The PDK used here is ASAP7 with modified .lib files: the timing, capacitance and power values were changed, while the .lef, .gds and wire RC files are unchanged. All results below are for the modified .lib, and differ from what the original PDK gives.

[src/rtl/pcs_lane_impair_if.sv]
// Bundle of the data stream, configuration and status signals of pcs_lane_impair.
// The master side drives the stream and configuration. The slave side is the impairment block.
interface pcs_lane_impair_if #(
  parameter int LANES    = 4,
  parameter int W        = 40,
  parameter int MAX_SKEW = 8,
  parameter int SKW      = $clog2(MAX_SKEW),
  parameter int LW       = $clog2(LANES)
);
  localparam int BW = $clog2(W) + 1;

  logic                 in_valid;
  logic [LANES*W-1:0]   in_data;
  logic                 cfg_apply;
  logic [LANES*LW-1:0]  cfg_map;
  logic [LANES-1:0]     cfg_polar;
  logic [LANES*SKW-1:0] cfg_skew;
  logic [1:0]           cfg_err_mode;
  logic [LANES-1:0]     cfg_err_lane;
  logic [15:0]          cfg_err_period;
  logic [BW-1:0]        cfg_err_burst;
  logic                 out_valid;
  logic [LANES*W-1:0]   out_data;
  logic [31:0]          err_count;

  modport master (
    output in_valid, in_data, cfg_apply, cfg_map, cfg_polar, cfg_skew,
           cfg_err_mode, cfg_err_lane, cfg_err_period, cfg_err_burst,
    input  out_valid, out_data, err_count
  );

  modport slave (
    input  in_valid, in_data, cfg_apply, cfg_map, cfg_polar, cfg_skew,
           cfg_err_mode, cfg_err_lane, cfg_err_period, cfg_err_burst,
    output out_valid, out_data, err_count
  );
endinterface

[src/rtl/pcs_lane_impair.sv]
// pcs_lane_impair: per-lane misconnection, polarity inversion, skew and bit-error
// injection between PCS transmit lanes and the receive side.
// Stage 1 maps and polarises each lane and writes a per-lane circular delay line.
// Stage 1 also captures the tap pointer and error mask of the word, so every word
// uses the configuration that was active when it entered.
// Stage 2 reads the tap, applies the error mask and accumulates the flip count.
// MAX_SKEW must be at least 2.
module pcs_lane_impair #(
  parameter int LANES    = 4,
  parameter int W        = 40,
  parameter int MAX_SKEW = 8,
  parameter int SKW      = $clog2(MAX_SKEW),
  parameter int LW       = $clog2(LANES)
) (
  input  logic             clk,
  input  logic             rst_n,
  pcs_lane_impair_if.slave bus
);
  localparam int BW = $clog2(W) + 1;
  localparam int PW = $clog2(W);
  localparam int CW = $clog2(LANES * W + 1);
  localparam int DW = LANES * W;

  // shadow configuration
  logic [LANES*LW-1:0]  mapCfg_q;
  logic [LANES-1:0]     polarCfg_q;
  logic [LANES*SKW-1:0] skewCfg_q;
  logic [1:0]           modeCfg_q;
  logic [LANES-1:0]     laneCfg_q;
  logic [15:0]          periodCfg_q;
  logic [BW-1:0]        burstCfg_q;

  // error engine state
  logic [15:0]   periodCnt_q, periodCnt_d;
  logic [PW-1:0] pos_q, pos_d;
  logic [30:0]   lfsr_q, lfsr_d;

  // stage 1
  logic [SKW-1:0] wrPtr_q, wrPtr_d;
  logic [W-1:0]   dly_q [LANES][MAX_SKEW];
  logic           s1Valid_q;
  logic [SKW-1:0] rdPtr_q [LANES];
  logic [SKW-1:0] rdPtr_d [LANES];
  logic [W-1:0]   errMask_q [LANES];
  logic [W-1:0]   errMask_d [LANES];
  logic [CW-1:0]  flipCnt_q, flipCnt_d;
  logic [W-1:0]   laneWord [LANES];

  // error engine decode
  logic          periodic;
  logic          evt;
  logic          lfsrHit;
  logic [PW-1:0] randPos;
  logic [W-1:0]  flipBase;

  // stage 2
  logic          outValid_q;
  logic [DW-1:0] outData_q;
  logic [31:0]   errCount_q, errCount_d;
  logic [32:0]   errSum;

  // Capture the whole configuration on cfg_apply; reset restores the pass-through setup.
  always_ff @(posedge clk or negedge rst_n) begin
    if (!rst_n) begin
      for (int i = 0; i < LANES; i++) begin
        mapCfg_q[i*LW +: LW] <= LW'(i);
      end
      polarCfg_q  <= '0;
      skewCfg_q   <= '0;
      modeCfg_q   <= 2'b00;
      laneCfg_q   <= '0;
      periodCfg_q <= '0;
      burstCfg_q  <= BW'(1);
    end else if (bus.cfg_apply) begin
      mapCfg_q    <= bus.cfg_map;
      polarCfg_q  <= bus.cfg_polar;
      skewCfg_q   <= bus.cfg_skew;
      modeCfg_q   <= bus.cfg_err_mode;
      laneCfg_q   <= bus.cfg_err_lane;
      periodCfg_q <= bus.cfg_err_period;
      burstCfg_q  <= bus.cfg_err_burst;
    end
  end

  // Lane selection, polarity, write pointer and per-lane tap pointer.
  always_comb begin
    wrPtr_d = wrPtr_q;
    if (bus.in_valid) begin
      wrPtr_d = (wrPtr_q == SKW'(MAX_SKEW - 1)) ? '0 : wrPtr_q + 1'b1;
    end
    for (int i = 0; i < LANES; i++) begin
      laneWord[i] = '0;
      for (int j = 0; j < LANES; j++) begin
        if (mapCfg_q[i*LW +: LW] == LW'(j)) begin
          laneWord[i] = bus.in_data[j*W +: W];
        end
      end
      if (polarCfg_q[i]) begin
        laneWord[i] = ~laneWord[i];
      end
      if (wrPtr_q >= skewCfg_q[i*SKW +: SKW]) begin
        rdPtr_d[i] = wrPtr_q - skewCfg_q[i*SKW +: SKW];
      end else begin
        rdPtr_d[i] = SKW'(MAX_SKEW + int'(wrPtr_q) - int'(skewCfg_q[i*SKW +: SKW]));
      end
    end
  end

  // Error engine: builds the flip mask of the current word and advances counters on valid words.
  always_comb begin
    periodic = (modeCfg_q == 2'b01) || (modeCfg_q == 2'b10);
    evt      = periodic && (periodCfg_q != 16'd0) && (periodCnt_q == periodCfg_q - 16'd1);
    lfsrHit  = (modeCfg_q == 2'b11) && (lfsr_q[15:0] < periodCfg_q);
    randPos  = PW'({17'd0, lfsr_q[30:16]} % 32'(W));
    flipBase = '0;
    case (modeCfg_q)
      2'b01: begin
        if (evt) flipBase[pos_q] = 1'b1;
      end
      2'b10: begin
        if (evt) begin
          for (int b = 0; b < W; b++) begin
            if ((b >= int'(pos_q)) && (b < int'(pos_q) + int'(burstCfg_q))) begin
              flipBase[b] = 1'b1;
            end
          end
        end
      end
      2'b11: begin
        if (lfsrHit) flipBase[randPos] = 1'b1;
      end
      default: ;
    endcase
    flipCnt_d = '0;
    for (int i = 0; i < LANES; i++) begin
      errMask_d[i] = laneCfg_q[i] ? flipBase : '0;
      for (int b = 0; b < W; b++) begin
        flipCnt_d = flipCnt_d + CW'(errMask_d[i][b]);
      end
    end
    periodCnt_d = periodCnt_q;
    pos_d       = pos_q;
    lfsr_d      = lfsr_q;
    if (bus.in_valid) begin
      if (periodic && (periodCfg_q != 16'd0)) begin
        periodCnt_d = (periodCnt_q >= periodCfg_q - 16'd1) ? '0 : periodCnt_q + 16'd1;
      end
      if (evt) begin
        pos_d = (pos_q == PW'(W - 1)) ? '0 : pos_q + 1'b1;
      end
      lfsr_d = {lfsr_q[29:0], lfsr_q[30] ^ lfsr_q[27]};
    end
    if (bus.cfg_apply) begin
      periodCnt_d = '0;
      pos_d       = '0;
    end
  end

  // Error engine state registers; the LFSR keeps running across configuration changes.
  always_ff @(posedge clk or negedge rst_n) begin
    if (!rst_n) begin
      periodCnt_q <= '0;
      pos_q       <= '0;
      lfsr_q      <= 31'h7FFF_FFFF;
    end else begin
      periodCnt_q <= periodCnt_d;
      pos_q       <= pos_d;
      lfsr_q      <= lfsr_d;
    end
  end

  // Stage 1: write the delay lines and capture tap pointer and error mask of the word.
  always_ff @(posedge clk or negedge rst_n) begin
    if (!rst_n) begin
      wrPtr_q   <= '0;
      s1Valid_q <= 1'b0;
      flipCnt_q <= '0;
      for (int i = 0; i < LANES; i++) begin
        rdPtr_q[i]   <= '0;
        errMask_q[i] <= '0;
        for (int s = 0; s < MAX_SKEW; s++) begin
          dly_q[i][s] <= '0;
        end
      end
    end else begin
      wrPtr_q   <= wrPtr_d;
      s1Valid_q <= bus.in_valid;
      if (bus.in_valid) begin
        flipCnt_q <= flipCnt_d;
        for (int i = 0; i < LANES; i++) begin
          rdPtr_q[i]          <= rdPtr_d[i];
          errMask_q[i]        <= errMask_d[i];
          dly_q[i][wrPtr_q]   <= laneWord[i];
        end
      end
    end
  end

  // Saturating accumulation of flipped bits.
  always_comb begin
    errSum     = {1'b0, errCount_q} + 33'(flipCnt_q);
    errCount_d = errSum[32] ? 32'hFFFF_FFFF : errSum[31:0];
  end

  // Stage 2: tap read, error injection and flip counter; data holds while no word is valid.
  always_ff @(posedge clk or negedge rst_n) begin
    if (!rst_n) begin
      outValid_q <= 1'b0;
      outData_q  <= '0;
      errCount_q <= '0;
    end else begin
      outValid_q <= s1Valid_q;
      if (s1Valid_q) begin
        for (int i = 0; i < LANES; i++) begin
          outData_q[i*W +: W] <= dly_q[i][rdPtr_q[i]] ^ errMask_q[i];
        end
        errCount_q <= errCount_d;
      end
    end
  end

  assign bus.out_valid = outValid_q;
  assign bus.out_data  = outData_q;
  assign bus.err_count = errCount_q;
endmodule

[src/flat_wrapper.sv]
// flat-port wrapper written by rule: the top's interface ports become plain ports
module pcs_lane_impair_flat 
#(
  parameter int LANES    = 4,
  parameter int W        = 40,
  parameter int MAX_SKEW = 8,
  parameter int SKW      = $clog2(MAX_SKEW),
  parameter int LW       = $clog2(LANES)
)
  (clk, rst_n, bus_in_valid, bus_in_data, bus_cfg_apply, bus_cfg_map, bus_cfg_polar, bus_cfg_skew, bus_cfg_err_mode, bus_cfg_err_lane, bus_cfg_err_period, bus_cfg_err_burst, bus_out_valid, bus_out_data, bus_err_count);
  pcs_lane_impair_if #(.LANES(LANES), .W(W), .MAX_SKEW(MAX_SKEW), .SKW(SKW), .LW(LW)) bus_i ();
  input  logic clk;
  input  logic rst_n;
  input wire logic [$bits(bus_i.in_valid)-1:0] bus_in_valid;
  input wire logic [$bits(bus_i.in_data)-1:0] bus_in_data;
  input wire logic [$bits(bus_i.cfg_apply)-1:0] bus_cfg_apply;
  input wire logic [$bits(bus_i.cfg_map)-1:0] bus_cfg_map;
  input wire logic [$bits(bus_i.cfg_polar)-1:0] bus_cfg_polar;
  input wire logic [$bits(bus_i.cfg_skew)-1:0] bus_cfg_skew;
  input wire logic [$bits(bus_i.cfg_err_mode)-1:0] bus_cfg_err_mode;
  input wire logic [$bits(bus_i.cfg_err_lane)-1:0] bus_cfg_err_lane;
  input wire logic [$bits(bus_i.cfg_err_period)-1:0] bus_cfg_err_period;
  input wire logic [$bits(bus_i.cfg_err_burst)-1:0] bus_cfg_err_burst;
  output wire logic [$bits(bus_i.out_valid)-1:0] bus_out_valid;
  output wire logic [$bits(bus_i.out_data)-1:0] bus_out_data;
  output wire logic [$bits(bus_i.err_count)-1:0] bus_err_count;
  assign bus_i.in_valid = bus_in_valid;
  assign bus_i.in_data = bus_in_data;
  assign bus_i.cfg_apply = bus_cfg_apply;
  assign bus_i.cfg_map = bus_cfg_map;
  assign bus_i.cfg_polar = bus_cfg_polar;
  assign bus_i.cfg_skew = bus_cfg_skew;
  assign bus_i.cfg_err_mode = bus_cfg_err_mode;
  assign bus_i.cfg_err_lane = bus_cfg_err_lane;
  assign bus_i.cfg_err_period = bus_cfg_err_period;
  assign bus_i.cfg_err_burst = bus_cfg_err_burst;
  assign bus_out_valid = bus_i.out_valid;
  assign bus_out_data = bus_i.out_data;
  assign bus_err_count = bus_i.err_count;
  pcs_lane_impair #(.LANES(LANES), .W(W), .MAX_SKEW(MAX_SKEW), .SKW(SKW), .LW(LW)) u_core (.clk(clk), .rst_n(rst_n), .bus(bus_i));
endmodule
[config.mk]
export PLATFORM = asap7
export DESIGN_NAME = pcs_lane_impair_flat
export DESIGN_NICKNAME = d
export VERILOG_FILES = /design/src/rtl/pcs_lane_impair_if.sv /design/src/rtl/pcs_lane_impair.sv /design/src/flat_wrapper.sv
export SDC_FILE = /design/constraint.sdc
export NUM_CORES = 2
export LEC_CHECK = 0
export BC_NLDM_LIB_FILES = /design/modified/asap7sc7p5t_AO_RVT_FF_nldm_211120.lib /design/modified/asap7sc7p5t_INVBUF_RVT_FF_nldm_220122.lib /design/modified/asap7sc7p5t_OA_RVT_FF_nldm_211120.lib /design/modified/asap7sc7p5t_SIMPLE_RVT_FF_nldm_211120.lib /design/modified/asap7sc7p5t_SEQ_RVT_FF_nldm_220123.lib
export BUFFER_PORTS_ARGS = -buffer_cell BUFx2_ASAP7_75t_R
export CAP_MARGIN = 20
export CORE_ASPECT_RATIO = 0.6
export CORE_UTILIZATION = 55
export CORNER = BC
export CTS_CLUSTER_DIAMETER = 30
export DETAILED_ROUTE_END_ITERATION = 12
export PLACE_DENSITY = 0.81
export REMOVE_ABC_BUFFERS = 1
export SLEW_MARGIN = 0
export SYNTH_ARGS = -nofsm -noshare
export SYNTH_HDL_FRONTEND = slang
export SYNTH_SLANG_ARGS = --single-unit
[constraint.sdc]
# times in ps, capacitances in fF
create_clock -name clk -period 4150 [get_ports clk]
set_input_delay 415 -clock clk [delete_from_list [all_inputs] [get_ports clk]]
set_output_delay 415 -clock clk [all_outputs]
set_load 5 [all_outputs]
[asap7_excerpts/config.mk]
# Excerpt of asap7/config.mk
# The design's config.mk overrides what is set with ?=.
export DONT_USE_CELLS          = *x1p*_ASAP7* *xp*_ASAP7*
export DONT_USE_CELLS          += SDF* ICG*
export MIN_ROUTING_LAYER       ?= M2
export MIN_CLK_ROUTING_LAYER   ?= M4
export MAX_ROUTING_LAYER       ?= M7
[asap7_excerpts/tech.lef]
# Excerpt of asap7/lef/asap7_tech_1x_201209.lef
LAYER M2
  TYPE ROUTING ;
  DIRECTION HORIZONTAL ;
  WIDTH 0.018 ;
  PITCH 0.045 0.036 ;
END M2
LAYER M3
  TYPE ROUTING ;
  DIRECTION VERTICAL ;
  PITCH 0.036 ;
  WIDTH 0.018 ;
END M3
LAYER M4
  TYPE ROUTING ;
  DIRECTION HORIZONTAL ;
  PITCH 0.048 ;
  WIDTH 0.024 ;
END M4
LAYER M5
  TYPE ROUTING ;
  DIRECTION VERTICAL ;
  PITCH 0.048 ;
  WIDTH 0.024 ;
END M5
LAYER M6
  TYPE ROUTING ;
  DIRECTION HORIZONTAL ;
  PITCH 0.064 ;
  WIDTH 0.032 ;
END M6
LAYER M7
  TYPE ROUTING ;
  DIRECTION VERTICAL ;
  PITCH 0.064 ;
  WIDTH 0.032 ;
  TYPE ROUTING ;
  DIRECTION VERTICAL ;
END M7
# Excerpt of asap7/lef/asap7sc7p5t_28_R_1x_220121a.lef
SITE asap7sc7p5t
  CLASS CORE ;
  SIZE 0.054 BY 0.270 ;
END asap7sc7p5t
[asap7_excerpts/setRC.tcl]
# Excerpt of asap7/setRC.tcl
# kohm/um and fF/um, for estimates until the routed wires are extracted.
set_layer_rc -layer M2 -resistance 4.62311E-02 -capacitance 1.84542E-01
set_layer_rc -layer M3 -resistance 3.63251E-02 -capacitance 1.53955E-01
set_layer_rc -layer M4 -resistance 2.03083E-02 -capacitance 1.89434E-01
set_layer_rc -layer M5 -resistance 1.93005E-02 -capacitance 1.71593E-01
set_layer_rc -layer M6 -resistance 1.18619E-02 -capacitance 1.76146E-01
set_layer_rc -layer M7 -resistance 1.25311E-02 -capacitance 1.47030E-01
set_wire_rc -signal -resistance 3.23151E-02 -capacitance 1.73323E-01
set_wire_rc -clock -resistance 5.13971E-02 -capacitance 1.44549E-01
[asap7_excerpts/modified/cells.lib]
/* Modified .lib (not the original ASAP7 values) */
/* An excerpt, not the whole library; the values are the modified ones that the flow read. Cells:
   for some kinds of gate, the type with the most total area after synthesis. Some cells of the
   worst setup path after layout are included. Some of that path's arcs have their delay table, with
   only the index points near the path's slews and loads. Where several tables fit an arc's edges,
   the slowest sets its delay; tables that set no delay on this path are left out. Further tables
   are examples, with their first few index points only. Units and nominal conditions, the same in
   each file, are given once. Other cells, attributes and tables are omitted. */
/* /design/modified/asap7sc7p5t_AO_RVT_FF_nldm_211120.lib (modified) */
library (asap7sc7p5t_AO_RVT_FF_nldm_211120) {
  delay_model : table_lookup;
  capacitive_load_unit (1,ff);
  leakage_power_unit : "1pW";
  time_unit : "1ps";
  voltage_unit : "1V";
  nom_voltage : 0.77;
  lu_table_template (delay_template_7x7_x1) {
    variable_1 : input_net_transition;
    variable_2 : total_output_net_capacitance;
  }
  power_lut_template (power_template_7x7_x1) {
    variable_1 : input_transition_time;
    variable_2 : total_output_net_capacitance;
  }
  cell (AO21x1_ASAP7_75t_R) {
    area : 0.08748;
    leakage_power () {
      value : 109.08;
    }
    pin (Y) {
      direction : output;
      function : "(A1 * A2) + (B)";
      timing () {
        related_pin : "A2";
        timing_sense : positive_unate;
        timing_type : combinational;
        cell_rise (delay_template_7x7_x1) {
          index_1 ("10, 20, 40");
          index_2 ("0.72, 1.44");
          values ( \
            "18.869, 21.9752", \
            "21.8423, 25.0246", \
            "25.5405, 28.7045" \
          );
        }
      }
      internal_power () {
        related_pin : "B";
        when : "(!A1 * !A2)";
        rise_power (power_template_7x7_x1) {
          index_1 ("5, 10");
          index_2 ("0.72, 1.44");
          values ( \
            "0.135774, 0.142161", \
            "0.129254, 0.13451" \
          );
        }
      }
    }
    pin (A1) {
      direction : input;
      capacitance : 0.76261;
    }
    pin (A2) {
      direction : input;
      capacitance : 0.780033;
    }
    pin (B) {
      direction : input;
      capacitance : 0.780389;
    }
  }
}
/* /design/modified/asap7sc7p5t_INVBUF_RVT_FF_nldm_220122.lib (modified) */
library (asap7sc7p5t_INVBUF_RVT_FF_nldm_211120) {
  lu_table_template (delay_template_7x7_x1) {
    variable_1 : input_net_transition;
    variable_2 : total_output_net_capacitance;
  }
  cell (BUFx2_ASAP7_75t_R) {
    area : 0.0729;
    leakage_power () {
      value : 104.374;
    }
    pin (Y) {
      direction : output;
      function : "A";
      timing () {
        related_pin : "A";
        timing_sense : positive_unate;
        timing_type : combinational;
        cell_rise (delay_template_7x7_x1) {
          index_1 ("5, 10");
          index_2 ("1.44, 2.88");
          values ( \
            "24.7677, 29.2314", \
            "27.7437, 32.1961" \
          );
        }
      }
    }
    pin (A) {
      direction : input;
      capacitance : 0.525108;
    }
  }
  cell (INVx1_ASAP7_75t_R) {
    area : 0.04374;
    leakage_power () {
      value : 71.7556;
    }
    pin (Y) {
      direction : output;
      function : "!A";
      timing () {
        related_pin : "A";
        timing_sense : negative_unate;
        timing_type : combinational;
        cell_fall (delay_template_7x7_x1) {
          index_1 ("5, 10, 20, 40, 80");
          index_2 ("0.72, 1.44, 2.88, 5.76");
          values ( \
            "5.16292, 7.01667, 10.7023, 18.0391", \
            "6.50147, 8.73038, 12.5067, 19.7721", \
            "8.18554, 11.1762, 15.7948, 23.3741", \
            "10.2861, 14.3184, 20.5637, 29.9749", \
            "12.7667, 18.1775, 26.4231, 39.1896" \
          );
        }
      }
    }
    pin (A) {
      direction : input;
      capacitance : 0.608507;
    }
  }
}
/* /design/modified/asap7sc7p5t_OA_RVT_FF_nldm_211120.lib (modified) */
library (asap7sc7p5t_OA_RVT_FF_nldm_211120) {
  lu_table_template (delay_template_7x7_x1) {
    variable_1 : input_net_transition;
    variable_2 : total_output_net_capacitance;
  }
  cell (OA211x2_ASAP7_75t_R) {
    area : 0.11664;
    leakage_power () {
      value : 110.969;
    }
    pin (Y) {
      direction : output;
      function : "(A1 * B * C) + (A2 * B * C)";
    }
    pin (A1) {
      direction : input;
      capacitance : 0.487049;
    }
    pin (A2) {
      direction : input;
      capacitance : 0.513377;
    }
    pin (B) {
      direction : input;
      capacitance : 0.393315;
    }
    pin (C) {
      direction : input;
      capacitance : 0.402535;
    }
  }
  cell (OA31x2_ASAP7_75t_R) {
    area : 0.2187;
    pin (Y) {
      direction : output;
      function : "(A1 * B1) + (A2 * B1) + (A3 * B1)";
      timing () {
        related_pin : "B1";
        timing_sense : positive_unate;
        timing_type : combinational;
        when : "(A1 * !A2 * !A3)";
        cell_rise (delay_template_7x7_x1) {
          index_1 ("5, 10, 20, 40");
          index_2 ("1.44, 2.88");
          values ( \
            "32.6067, 36.919", \
            "34.1709, 38.4575", \
            "37.1756, 41.4616", \
            "42.3366, 46.6968" \
          );
        }
      }
    }
    pin (A1) {
      direction : input;
      capacitance : 0.879173;
    }
    pin (A2) {
      direction : input;
      capacitance : 0.883049;
    }
    pin (A3) {
      direction : input;
      capacitance : 1.04282;
    }
    pin (B1) {
      direction : input;
      capacitance : 0.500548;
    }
  }
}
/* /design/modified/asap7sc7p5t_SIMPLE_RVT_FF_nldm_211120.lib (modified) */
library (asap7sc7p5t_SIMPLE_RVT_FF_nldm_250407) {
  lu_table_template (delay_template_7x7) {
    variable_1 : input_net_transition;
    variable_2 : total_output_net_capacitance;
  }
  power_lut_template (power_template_7x7) {
    variable_1 : input_transition_time;
    variable_2 : total_output_net_capacitance;
  }
  cell (AND3x1_ASAP7_75t_R) {
    area : 0.08748;
    cell_leakage_power : 78.0236;
    leakage_power () {
      value : 78.0236;
    }
    pin (Y) {
      direction : output;
      function : "(A * B * C)";
      timing () {
        related_pin : "A";
        timing_sense : positive_unate;
        timing_type : combinational;
        cell_rise (delay_template_7x7) {
          index_1 ("5, 10, 20");
          index_2 ("0.72, 1.44, 2.88");
          values ( \
            "20.524, 23.8597, 29.5556", \
            "22.1603, 25.4774, 31.1644", \
            "25.4036, 28.7382, 34.4431" \
          );
        }
      }
    }
    pin (A) {
      direction : input;
      capacitance : 0.77092;
    }
    pin (B) {
      direction : input;
      capacitance : 0.722687;
    }
    pin (C) {
      direction : input;
      capacitance : 0.761592;
    }
  }
  cell (FAx1_ASAP7_75t_R) {
    area : 0.20412;
    cell_leakage_power : 267.591;
    leakage_power () {
      value : 267.591;
    }
    pin (CON) {
      direction : output;
      function : "(!A * !B) + (!A * !CI) + (!B * !CI)";
      timing () {
        related_pin : "CI";
        timing_sense : negative_unate;
        timing_type : combinational;
        when : "(!A * B)";
        cell_rise (delay_template_7x7) {
          index_1 ("20, 40, 80");
          index_2 ("0.72, 1.44, 2.88, 5.76");
          values ( \
            "27.3325, 33.245, 44.8479, 67.7049", \
            "35.0172, 42.2068, 54.4998, 77.3674", \
            "45.3706, 54.7995, 70.7099, 96.9613" \
          );
        }
      }
    }
    pin (SN) {
      direction : output;
      function : "(A * B * !CI) + (A * !B * CI) + (!A * B * CI) + (!A * !B * !CI)";
    }
    pin (A) {
      direction : input;
      capacitance : 1.94112;
    }
    pin (B) {
      direction : input;
      capacitance : 2.12988;
    }
    pin (CI) {
      direction : input;
      capacitance : 1.56873;
    }
  }
  cell (NAND2x1_ASAP7_75t_R) {
    area : 0.08748;
    cell_leakage_power : 75.9437;
    leakage_power () {
      value : 75.9437;
    }
    pin (Y) {
      direction : output;
      function : "(!A) + (!B)";
      timing () {
        related_pin : "A";
        timing_sense : negative_unate;
        timing_type : combinational;
        cell_rise (delay_template_7x7) {
          index_1 ("160, 320");
          index_2 ("5.76, 11.52, 23.04");
          values ( \
            "77.1454, 106.925, 152.701", \
            "107.409, 146.687, 207.11" \
          );
        }
      }
    }
    pin (A) {
      direction : input;
      capacitance : 1.0574;
    }
    pin (B) {
      direction : input;
      capacitance : 1.05894;
    }
  }
  cell (NOR2x1_ASAP7_75t_R) {
    area : 0.08748;
    cell_leakage_power : 55.0475;
    leakage_power () {
      value : 55.0475;
    }
    pin (Y) {
      direction : output;
      function : "(!A * !B)";
      timing () {
        related_pin : "B";
        timing_sense : negative_unate;
        timing_type : combinational;
        cell_fall (delay_template_7x7) {
          index_1 ("40, 80, 160");
          index_2 ("0.72, 1.44, 2.88");
          values ( \
            "21.5654, 28.1628, 38.8144", \
            "27.4834, 36.1633, 50.1657", \
            "35.4056, 46.8491, 65.1435" \
          );
        }
      }
      internal_power () {
        related_pin : "B";
        rise_power (power_template_7x7) {
          index_1 ("5, 10");
          index_2 ("0.72, 1.44, 2.88");
          values ( \
            "0.396288, 0.405447, 0.412812", \
            "0.386106, 0.393701, 0.40371" \
          );
        }
      }
    }
    pin (A) {
      direction : input;
      capacitance : 0.947813;
    }
    pin (B) {
      direction : input;
      capacitance : 0.960645;
    }
  }
  cell (OR2x2_ASAP7_75t_R) {
    area : 0.08748;
    pin (Y) {
      direction : output;
      function : "(A) + (B)";
      timing () {
        related_pin : "B";
        timing_sense : positive_unate;
        timing_type : combinational;
        cell_rise (delay_template_7x7) {
          index_1 ("80, 160");
          index_2 ("1.44, 2.88");
          values ( \
            "31.0534, 33.9766", \
            "38.6028, 41.8424" \
          );
        }
      }
    }
    pin (A) {
      direction : input;
      capacitance : 0.551154;
    }
    pin (B) {
      direction : input;
      capacitance : 0.54916;
    }
  }
  cell (OR3x1_ASAP7_75t_R) {
    area : 0.08748;
    cell_leakage_power : 88.0961;
    leakage_power () {
      value : 88.0961;
    }
    pin (Y) {
      direction : output;
      function : "(A) + (B) + (C)";
    }
    pin (A) {
      direction : input;
      capacitance : 0.627547;
    }
    pin (B) {
      direction : input;
      capacitance : 0.58866;
    }
    pin (C) {
      direction : input;
      capacitance : 0.620417;
    }
  }
  cell (TIEHIx1_ASAP7_75t_R) {
    area : 0.04374;
    cell_leakage_power : 1.48754;
    leakage_power () {
      value : 1.48754;
    }
    pin (H) {
      direction : output;
      function : "1";
    }
  }
  cell (XOR2x2_ASAP7_75t_R) {
    area : 0.16038;
    cell_leakage_power : 339.098;
    leakage_power () {
      value : 339.098;
    }
    pin (Y) {
      direction : output;
      function : "(A * !B) + (!A * B)";
      timing () {
        related_pin : "A";
        timing_sense : non_unate;
        timing_type : combinational;
        cell_rise (delay_template_7x7) {
          index_1 ("5, 10, 20");
          index_2 ("1.44, 2.88, 5.76");
          values ( \
            "37.084, 41.2344, 48.2995", \
            "39.4396, 43.5966, 50.6603", \
            "43.5364, 47.6969, 54.765" \
          );
        }
      }
    }
    pin (A) {
      direction : input;
      capacitance : 0.995826;
    }
    pin (B) {
      direction : input;
      capacitance : 1.08174;
    }
  }
}
/* /design/modified/asap7sc7p5t_SEQ_RVT_FF_nldm_220123.lib (modified) */
library (asap7sc7p5t_SEQ_RVT_FF_nldm_220123) {
  lu_table_template (delay_template_7x7) {
    variable_1 : input_net_transition;
    variable_2 : total_output_net_capacitance;
  }
  power_lut_template (passive_power_template_7x1) {
    variable_1 : input_transition_time;
  }
  cell (DFFASRHQNx1_ASAP7_75t_R) {
    area : 0.37908;
    leakage_power () {
      value : 356.555;
    }
    pin (QN) {
      direction : output;
      function : "IQN";
      timing () {
        related_pin : "CLK";
        timing_sense : non_unate;
        timing_type : rising_edge;
        cell_rise (delay_template_7x7) {
          index_1 ("20, 40");
          index_2 ("11.52, 23.04");
          values ( \
            "124.277, 174.04", \
            "130.628, 180.423" \
          );
        }
      }
    }
    pin (CLK) {
      direction : input;
      capacitance : 0.659129;
      internal_power () {
        when : "(!D * !RESETN * !SETN * !QN)";
        rise_power (passive_power_template_7x1) {
          index_1 ("5, 10");
          values ( \
            "0.30105, 0.296694" \
          );
        }
      }
    }
    pin (D) {
      direction : input;
      capacitance : 0.816692;
    }
    pin (RESETN) {
      direction : input;
      capacitance : 1.05181;
    }
    pin (SETN) {
      direction : input;
      capacitance : 1.52544;
    }
    ff (IQN,IQNN) {
      clear : "!SETN";
      clocked_on : "CLK";
      next_state : "!D";
      preset : "!RESETN";
    }
  }
}
(results with the modified .lib)
# After elaboration in Yosys (flattened, before gate mapping)
# Index checks and enable logic that the tools add are counted.
# totals
inputBits	217
output_inout_bits	193
register_bits	1763
wordCells	520
# op_classes
div	1
magnitude_cmp	96
eq_ne	18
n_addsub	174
bitwise	14
reduce_logical	57
n_mux	104
# op_table
cell	count
2-to-1 mux 40 bit	36
bitwise mux 320 bit	4
adder 8 x 1 -> 8 bit	158
less-than comparator 6 x 32 -> 1 bit, first input constant	16
binary-select mux 40 bit (select 3 bit)	4
less-than comparator 5 x 32 -> 1 bit, first input constant	8
less-than comparator 7 x 32 -> 1 bit, first input constant	8
inverter 40 bit	4
bitwise XOR 40 bit	4
less-than comparator 4 x 32 -> 1 bit, first input constant	4
demux 40 bit (select 3 bit)	1
case mux 40 bit (3 select lines)	1
greater-or-equal comparator 5 x 6 -> 1 bit, first input constant	16
less-than comparator 3 x 32 -> 1 bit, first input constant	2
2-to-1 mux 16 bit	4
greater-or-equal comparator 4 x 6 -> 1 bit, first input constant	8
greater-or-equal comparator 6 bit, first input constant	8
logical AND 1 bit	46
2-to-1 mux 1 bit	42
adder 32 x 8 -> 33 bit	1
less-than comparator 1 x 32 -> 1 bit, first input constant	1
less-than comparator 2 x 32 -> 1 bit, first input constant	1
remainder unit 15 x 6 -> 32 bit, second input constant	1
2-to-1 mux 32 bit	1
other kinds (33)	85

# Logic depth before layout (Yosys ltp)
# depth
ltp_word	167
mapped_depth	49
ltp_nobuf	47

# Worst setup path after synthesis
# OpenSTA, ideal clock, no wires.
# synth_timing
path_kind	register to register
startpoint	reg u_core.pos_q[0]
endpoint	reg u_core.flipCnt_q[7]
setup_ps	24.8
arrival_time_ps	1729.1
setup_slack_ps	2396.1
stages_incl_launch_ff	46
synth_period_minus_slack_ps	1753.9
path_cell_list	DFFASRHQNx1 -> BUFx2 -> BUFx2 -> NOR2x1 -> FAx1 -> FAx1 -> INVx1 -> FAx1 -> FAx1 -> INVx1 -> FAx1 -> NAND3x1 -> NOR2x1 -> OA21x2 -> OA33x2 -> OA21x2 -> BUFx3 -> XNOR2x1 -> [... 10 more ...] -> FAx1 -> INVx1 -> FAx1 -> INVx1 -> FAx1 -> INVx1 -> FAx1 -> INVx1 -> FAx1 -> INVx1 -> FAx1 -> FAx1 -> INVx1 -> MAJx2 -> MAJx2 -> OAI21x1 -> OA22x2 -> OA31x2
# synth_via
elab_chain_len	166
# synth_rtl
item	line_no	source
start, declared	pcs_lane_impair.sv:35	logic [PW-1:0] pos_q, pos_d;
start signal, assigned	pcs_lane_impair.sv:167	pos_q <= pos_d;
adder 6 x 7 -> 8 bit (tied with other cells)	pcs_lane_impair.sv:123	if ((b >= int'(pos_q)) && (b < int'(pos_q) + int'(burstCfg_q))) begin
less-than comparator 1 x 32 -> 1 bit (tied with other cells)	pcs_lane_impair.sv:123	
logical AND 1 bit or 2-to-1 mux 1 bit (tied branches)	pcs_lane_impair.sv:123, pcs_lane_impair.sv:118	
2-to-1 mux 1 bit or demux 1 bit (select 6 bit) (tied branches)	pcs_lane_impair.sv:123, pcs_lane_impair.sv:118	
2-to-1 mux 40 bit, on equally long branches	pcs_lane_impair.sv:121, pcs_lane_impair.sv:118	
case mux 40 bit (3 select lines) (*)	pcs_lane_impair.sv:116	case (modeCfg_q)
2-to-1 mux 40 bit	pcs_lane_impair.sv:136	errMask_d[i] = laneCfg_q[i] ? flipBase : '0;
adder 1 x 1 -> 2 bit	pcs_lane_impair.sv:138	flipCnt_d = flipCnt_d + CW'(errMask_d[i][b]);
adder 8 x 1 -> 8 bit (157 in series)	pcs_lane_impair.sv:138	
adder 8 x 1 -> 8 bit (*)	pcs_lane_impair.sv:138	
end signal, assigned	pcs_lane_impair.sv:189	flipCnt_q <= flipCnt_d;
end, declared	pcs_lane_impair.sv:46	logic [CW-1:0] flipCnt_q, flipCnt_d;
# Every way passes the cells marked *; elsewhere a longest branch is shown, timed or not.
# A chain may end at the register's enable or synchronous reset.

# Worst setup path in the final report
# Same ends and word-level chain as after synthesis.

# Cells and area after synthesis, for the excerpt's cell types
# synth_cells_by_type
lib_cell	count	total_area_um2
DFFASRHQNx1	1763	668.318
AO21x1	1961	171.548
NOR2x1	1652	144.517
OA211x2	819	95.528
NAND2x1	943	82.494
BUFx2	816	59.486
INVx1	1227	53.669
OR3x1	399	34.905
XOR2x2	191	30.633
FAx1	128	26.127
AND3x1	225	19.683
OR2x2	52	4.549
OA31x2	2	0.437
TIEHIx1	1	0.044
types not in the excerpt (42)	1088	128.712
total	11267	1520.650

# Worst setup path after layout, arc by arc
# With extracted wires. A load is pins plus wire; the timer also models wire resistance, so a delay can differ from the table's value at that load.
# layout_launch
path_kind	register to register
launch_clock_arrival_ps	184.2
# layout_path_arcs
lib_cell	arc	edge_in_out	input_wire_delay_ps	input_slew_ps	load_cap_fF	cell_delay_ps
DFFASRHQNx1	CLK -> QN	rise -> rise	0.0	31.4	14.64	140.3
NOR2x1	B -> Y	rise -> fall	1.4	159.0	1.69	49.8
FAx1	CI -> CON	fall -> rise	0.1	65.8	1.85	54.5
FAx1	CI -> CON	rise -> fall	0.2	73.1	0.71	35.4
INVx1	A -> Y	fall -> rise	0.0	70.5	1.73	23.1
FAx1	CI -> CON	rise -> fall	0.1	28.6	1.67	32.9
FAx1	CI -> SN	fall -> fall	0.1	85.2	9.10	232.9
NAND2x1	A -> Y	fall -> rise	1.1	277.2	8.82	118.4
OR2x2	B -> Y	rise -> rise	1.2	144.6	0.90	36.0
AO21x1	A2 -> Y	rise -> rise	0.1	11.8	0.67	19.2
AO32x1	A3 -> Y	rise -> rise	0.0	13.3	0.81	25.4
INVx1	A -> Y	rise -> fall	0.1	15.6	1.12	8.8
[... 24 more ...]	-	-	-	-	-	-
FAx1	CON -> SN	rise -> fall	0.0	68.5	0.85	26.1
INVx1	A -> Y	fall -> rise	0.1	51.4	1.64	19.6
FAx1	CI -> CON	rise -> fall	0.2	24.1	0.67	24.2
INVx1	A -> Y	fall -> rise	0.0	55.8	1.77	21.0
FAx1	CI -> CON	rise -> fall	0.1	26.0	2.73	38.9
FAx1	A -> CON	fall -> rise	0.1	55.6	0.73	36.2
INVx1	A -> Y	rise -> fall	0.0	64.9	2.29	21.1
MAJx2	A -> Y	fall -> fall	0.1	27.8	1.19	37.7
MAJx2	C -> Y	fall -> fall	0.1	15.5	2.68	36.9
OAI21x1	A1 -> Y	fall -> rise	0.3	21.6	2.00	24.4
OA22x2	B1 -> Y	rise -> rise	0.3	53.4	0.57	35.0
OA31x2	B1 -> Y	rise -> rise	0.0	15.8	0.97	34.5
# layout_capture
arrival_time_ps	2236.2
t_required_ps	4305.5
setup_slack_ps	2069.2

(results with the modified .lib)
==> flow_metrics.py <==
metrics = {
    "status": {
        "outcome": "complete, but fails checks",
        "violations": "slew limit",
    },
    "place": {
        "dp_slack_ps": 2148,
        "post-dp-hpwl_mm": 29.45,
        "io_buffer_count": 409,
        "gp_congestion": 0.6779,
    },
    "sta": {
        "setup_violations": 0,
        "setup_ws_ps": 2069,
        "drv_slew": 10,
        "fin_skew_ps": 24.40,
        "period_share_pct": 50.14,
        "rsz0062_at_grt": "no",
        "tns_ps": 0,
        "max_slew.worst_pin.slew_ps": 324.7,
        "fmax_ghz": 0.4806,
        "timing.slew.headroom_pct": -1.466,
        "layout_min_cycle_time_ps": 2081,
        "finalHoldViolCount": 0,
    },
    "critical_path": {
        "start_kind": "flip-flop",
        "worstSetupPathType": "flip-flop to flip-flop",
        "critPathMaxStageDelay_ps": 233,
        "reg2reg_depth": 42,
        "critical_path.slowest_cell": "FAx1",
        "r2r_setup_slack_ps": 2069,
        "path_common_cell": "FAx1",
        "r2r_start": "u_core.pos_q[0]$_DFFE_PN0P_",
        "reg2reg_to": "u_core.flipCnt_q[7]$_DFFE_PN0P_",
        "required_ps": 4305,
        "critical_path_arrival_ps": 2236,
        "cp_max_fo": 17,
        "crit_path_end_kind": "flip-flop",
    },
    "yosys": {
        "yosysTopAreaCellShare_pct": 43.95,
        "syn_avg_cell_area_um2": 0.1350,
        "ys.flop_type": "DFFASRHQNx1",
        "netlist_area_um2": 1521,
        "syn-instance-count": 11270,
        "async_reset_ff_share_pct": 100.0,
        "seq_area_frac_synth_pct": 43.95,
        "synth_area_leader_cell": "DFFASRHQNx1",
        "synth_cell_types": 56,
        "synth_area_leaders": "DFFASRHQNx1 (44%), AO21x1 (11%), NOR2x1 (9.5%)",
        "synth_seq_cells": 1763,
        "synth-warning-count": 1,
    },
    "grt": {
        "grt.total_usage_pct": 16.58,
        "grt_overflow": 0,
        "grt_pass1_vias": 99430,
        "grt_pass1_wl_mm": 61.27,
        "grt_max_degree": 93,
    },
    "floorplan": {
        "fp.dieArea_um2": 2986,
        "rows": 150,
        "start_util_pct": 55.36,
        "die_w_um": 69.88,
        "core-area_um2": 2747,
        "ios": 410,
        "die_h_um": 42.73,
    },
    "cts": {
        "clock_path_buffers": 3,
        "cts_setup_buffers": 0,
        "clock_sinks": 1763,
        "cts_hold_buf": 0,
        "cts_root_buffer": "BUFx16f",
        "cts_made_buffers": 97,
        "post_cts_resized": 0,
        "htreeDepth": 3,
        "clock_latency_ps": 188,
        "clkTransAtPathRegs_ps": 31,
        "cts_tree": "done",
    },
    "layout": {
        "final_util_pct": 60.35,
        "nets": 13240,
        "fill_cells": 13040,
        "diodes": 0,
        "multi_input_area_um2": 735.7,
        "drive_gt1_share_pct": 19.03,
        "syn_to_final_growth_pct": 9.007,
        "regArea_um2": 668.3,
    },
    "drt": {
        "drtIter0Drc": 3862,
        "vias": 115000,
        "wire_per_inst_um": 3.171,
        "viasPerCell": 8.565,
        "totalWireLength_mm": 42.57,
        "wl_m2_mm": 12.08,
        "drtPass1Iterations": 7,
        "drtAntennaViolNets": 0,
        "drc": 0,
        "wl_m3_mm": 19.43,
        "wl_m4_mm": 9.715,
    },
    "flow_run": {
        "maxCapViolCount": 0,
    },
    "pwr": {
        "ir_drop_uv": 847.0,
        "p_leak_nw": 1198,
        "p_per_area_nw_per_um2": 2128,
    },
    "worst_hold_path": {
        "hold_path_depth": 1,
        "worst_hold_path.endpoint": "u_core.bus.err_count[31]$_DFFE_PN0P_",
        "hold_class": "flip-flop to flip-flop",
        "hold_path_startpoint": "u_core.bus.err_count[31]$_DFFE_PN0P_",
    },
}
==> how the worst max path moves through the flow <==
stage | slack [ps] | endpoint | from
after floorplan | 1682 | u_core.dly_q[960]$_DFFE_PN0P_ | bus_in_valid
after global placement | 2156 | u_core.flipCnt_q[7]$_DFFE_PN0P_ | u_core.pos_q[0]$_DFFE_PN0P_
after detailed placement | 2148 | u_core.flipCnt_q[7]$_DFFE_PN0P_ | u_core.pos_q[0]$_DFFE_PN0P_
after CTS | 2124 | u_core.flipCnt_q[7]$_DFFE_PN0P_ | u_core.pos_q[0]$_DFFE_PN0P_
after global routing | 2043 | u_core.flipCnt_q[7]$_DFFE_PN0P_ | u_core.pos_q[0]$_DFFE_PN0P_
final | 2069 | u_core.flipCnt_q[7]$_DFFE_PN0P_ | u_core.pos_q[0]$_DFFE_PN0P_
==> report_power, final <==
group	internal, mW	switching [mW]
registers	0.910	0.214
logic	0.796	0.920
clock network	0.406	0.280
total	2.11	1.41
==> per-stage QoR <==
step / power, mW / instances / area [um^2] / hold WS (ps)
floorplan: 3.109 / 12190 / 1535 / 60.26
global placement: 2.786 / 13240 / 1600 / 62.18
detailed placement: 2.817 / 13250 / 1601 / 63.17
CTS: 3.495 / 13420 / 1657 / 63.34
global route: 3.617 / 13430 / 1658 / 63.62
finish: 3.527 / 13430 / 1658 / 63.28
==> kinds of logic after synthesis <==
family,Yosys count,synth area share (%)
DFF,1763,43.95
adders and majority gates,158,1.977
xor gates and xnor gates,266,2.808
AOI/OAI and AO/OA,3516,23.36
other,1,0.002876
buffers and inverters,2076,7.697
and+or+nand+nor,3487,20.20
==> synth_stat cells, types with 3 or more instances <==
cell and n:
AO21x1 1961, DFFASRHQNx1 1763, NOR2x1 1652, INVx1 1227
NAND2x1 943, OA211x2 819, BUFx2 816, OR3x1 399
OA21x2 300, AND3x1 225, AOI21x1 207, XOR2x2 191
AND2x2 135, FAx1 128, XNOR2x2 72, OAI22x1 60
OR2x2 52, OAI21x1 51, MAJx2 30, OR4x1 26
AND4x1 24, AO32x1 17, BUFx6f 13, AOI211x1 12
OA222x2 12, AO221x1 11, OA33x2 11, AOI22x1 10
OA22x2 10, AO22x1 9, AND5x1 8, BUFx3 7
AO211x2 6, BUFx4f 6, NAND3x1 6, AO31x2 5
AOI221x1 5, NOR3x1 4, AO33x2 3, INVx2 3
OR5x1 3, XNOR2x1 3
==> worst max-delay path, delay by kind of cell, from the launching register on <==
family	cells	cell delay, ps
and+or+nand+nor	6	293
DFF	1	140
xor gates and xnor gates	2	90
AOI/OAI and AO/OA	5	138
adders and majority gates	18	1153
buffers and inverters	11	225
==> registers in the layout (all words and copies together), names as in the netlist <==
register,cells
u_core.bus.err_count,32
u_core.modeCfg_q,2
u_core.polarCfg_q,4
u_core.skewCfg_q,12
u_core.bus.out_valid,1
u_core.wrPtr_q,3
u_core.errMask_q,160
u_core.pos_q,6
u_core.laneCfg_q,4
u_core.lfsr_q,31
u_core.dly_q,1280
u_core.rdPtr_q,12
u_core.burstCfg_q,7
u_core.periodCnt_q,16
u_core.mapCfg_q,8
u_core.flipCnt_q,8
u_core.bus.out_data,160
u_core.periodCfg_q,16
u_core.s1Valid_q,1
==> metal layers <==
layer / global-route usage [%] / part of all wire, % / up-vias
M7: 0.09120 / 0.070 / -
M1: - / - / 38440
M5: 2.592 / 2.7 / 112
M2: 38.43 / 28 / 62720
M4: 9.244 / 23 / 1157
M6: 0.4646 / 0.43 / 18
M3: 31.64 / 46 / 12540
==> final cells by class <==
type / count / area share (%)
clock buffer: 137 / 2.987
sequential: 1763 / 40.32
multi-input combinational: 7427 / 44.38
timing repair buffer: 611 / 3.198
inverter: 1233 / 3.269
clock inverter: 39 / 0.3967
tap: 452 / 0.7951
tie: 1763 / 4.652
==> cells in the final DEF (no fill, tap or decap), drive strengths merged, types with 11 or more instances in the layout <==
master and instances:
OR3 401, OA222 12, NAND2 944, OR2 52, XOR2 191, AO21 1962
AND2 137, BUF 748, AOI21 207, NOR2 1654, AOI211 12, OA33 11
XNOR2 75, OAI22 60, FA 128, OR4 26, OA211 819, AND3 226
OA21 300, AO221 13, OAI21 51, AO32 17, TIEHI 1763, DFFASRHQN 1763
MAJ 30, AND4 26, INV 1262
(Power assumes the default switching activity.)
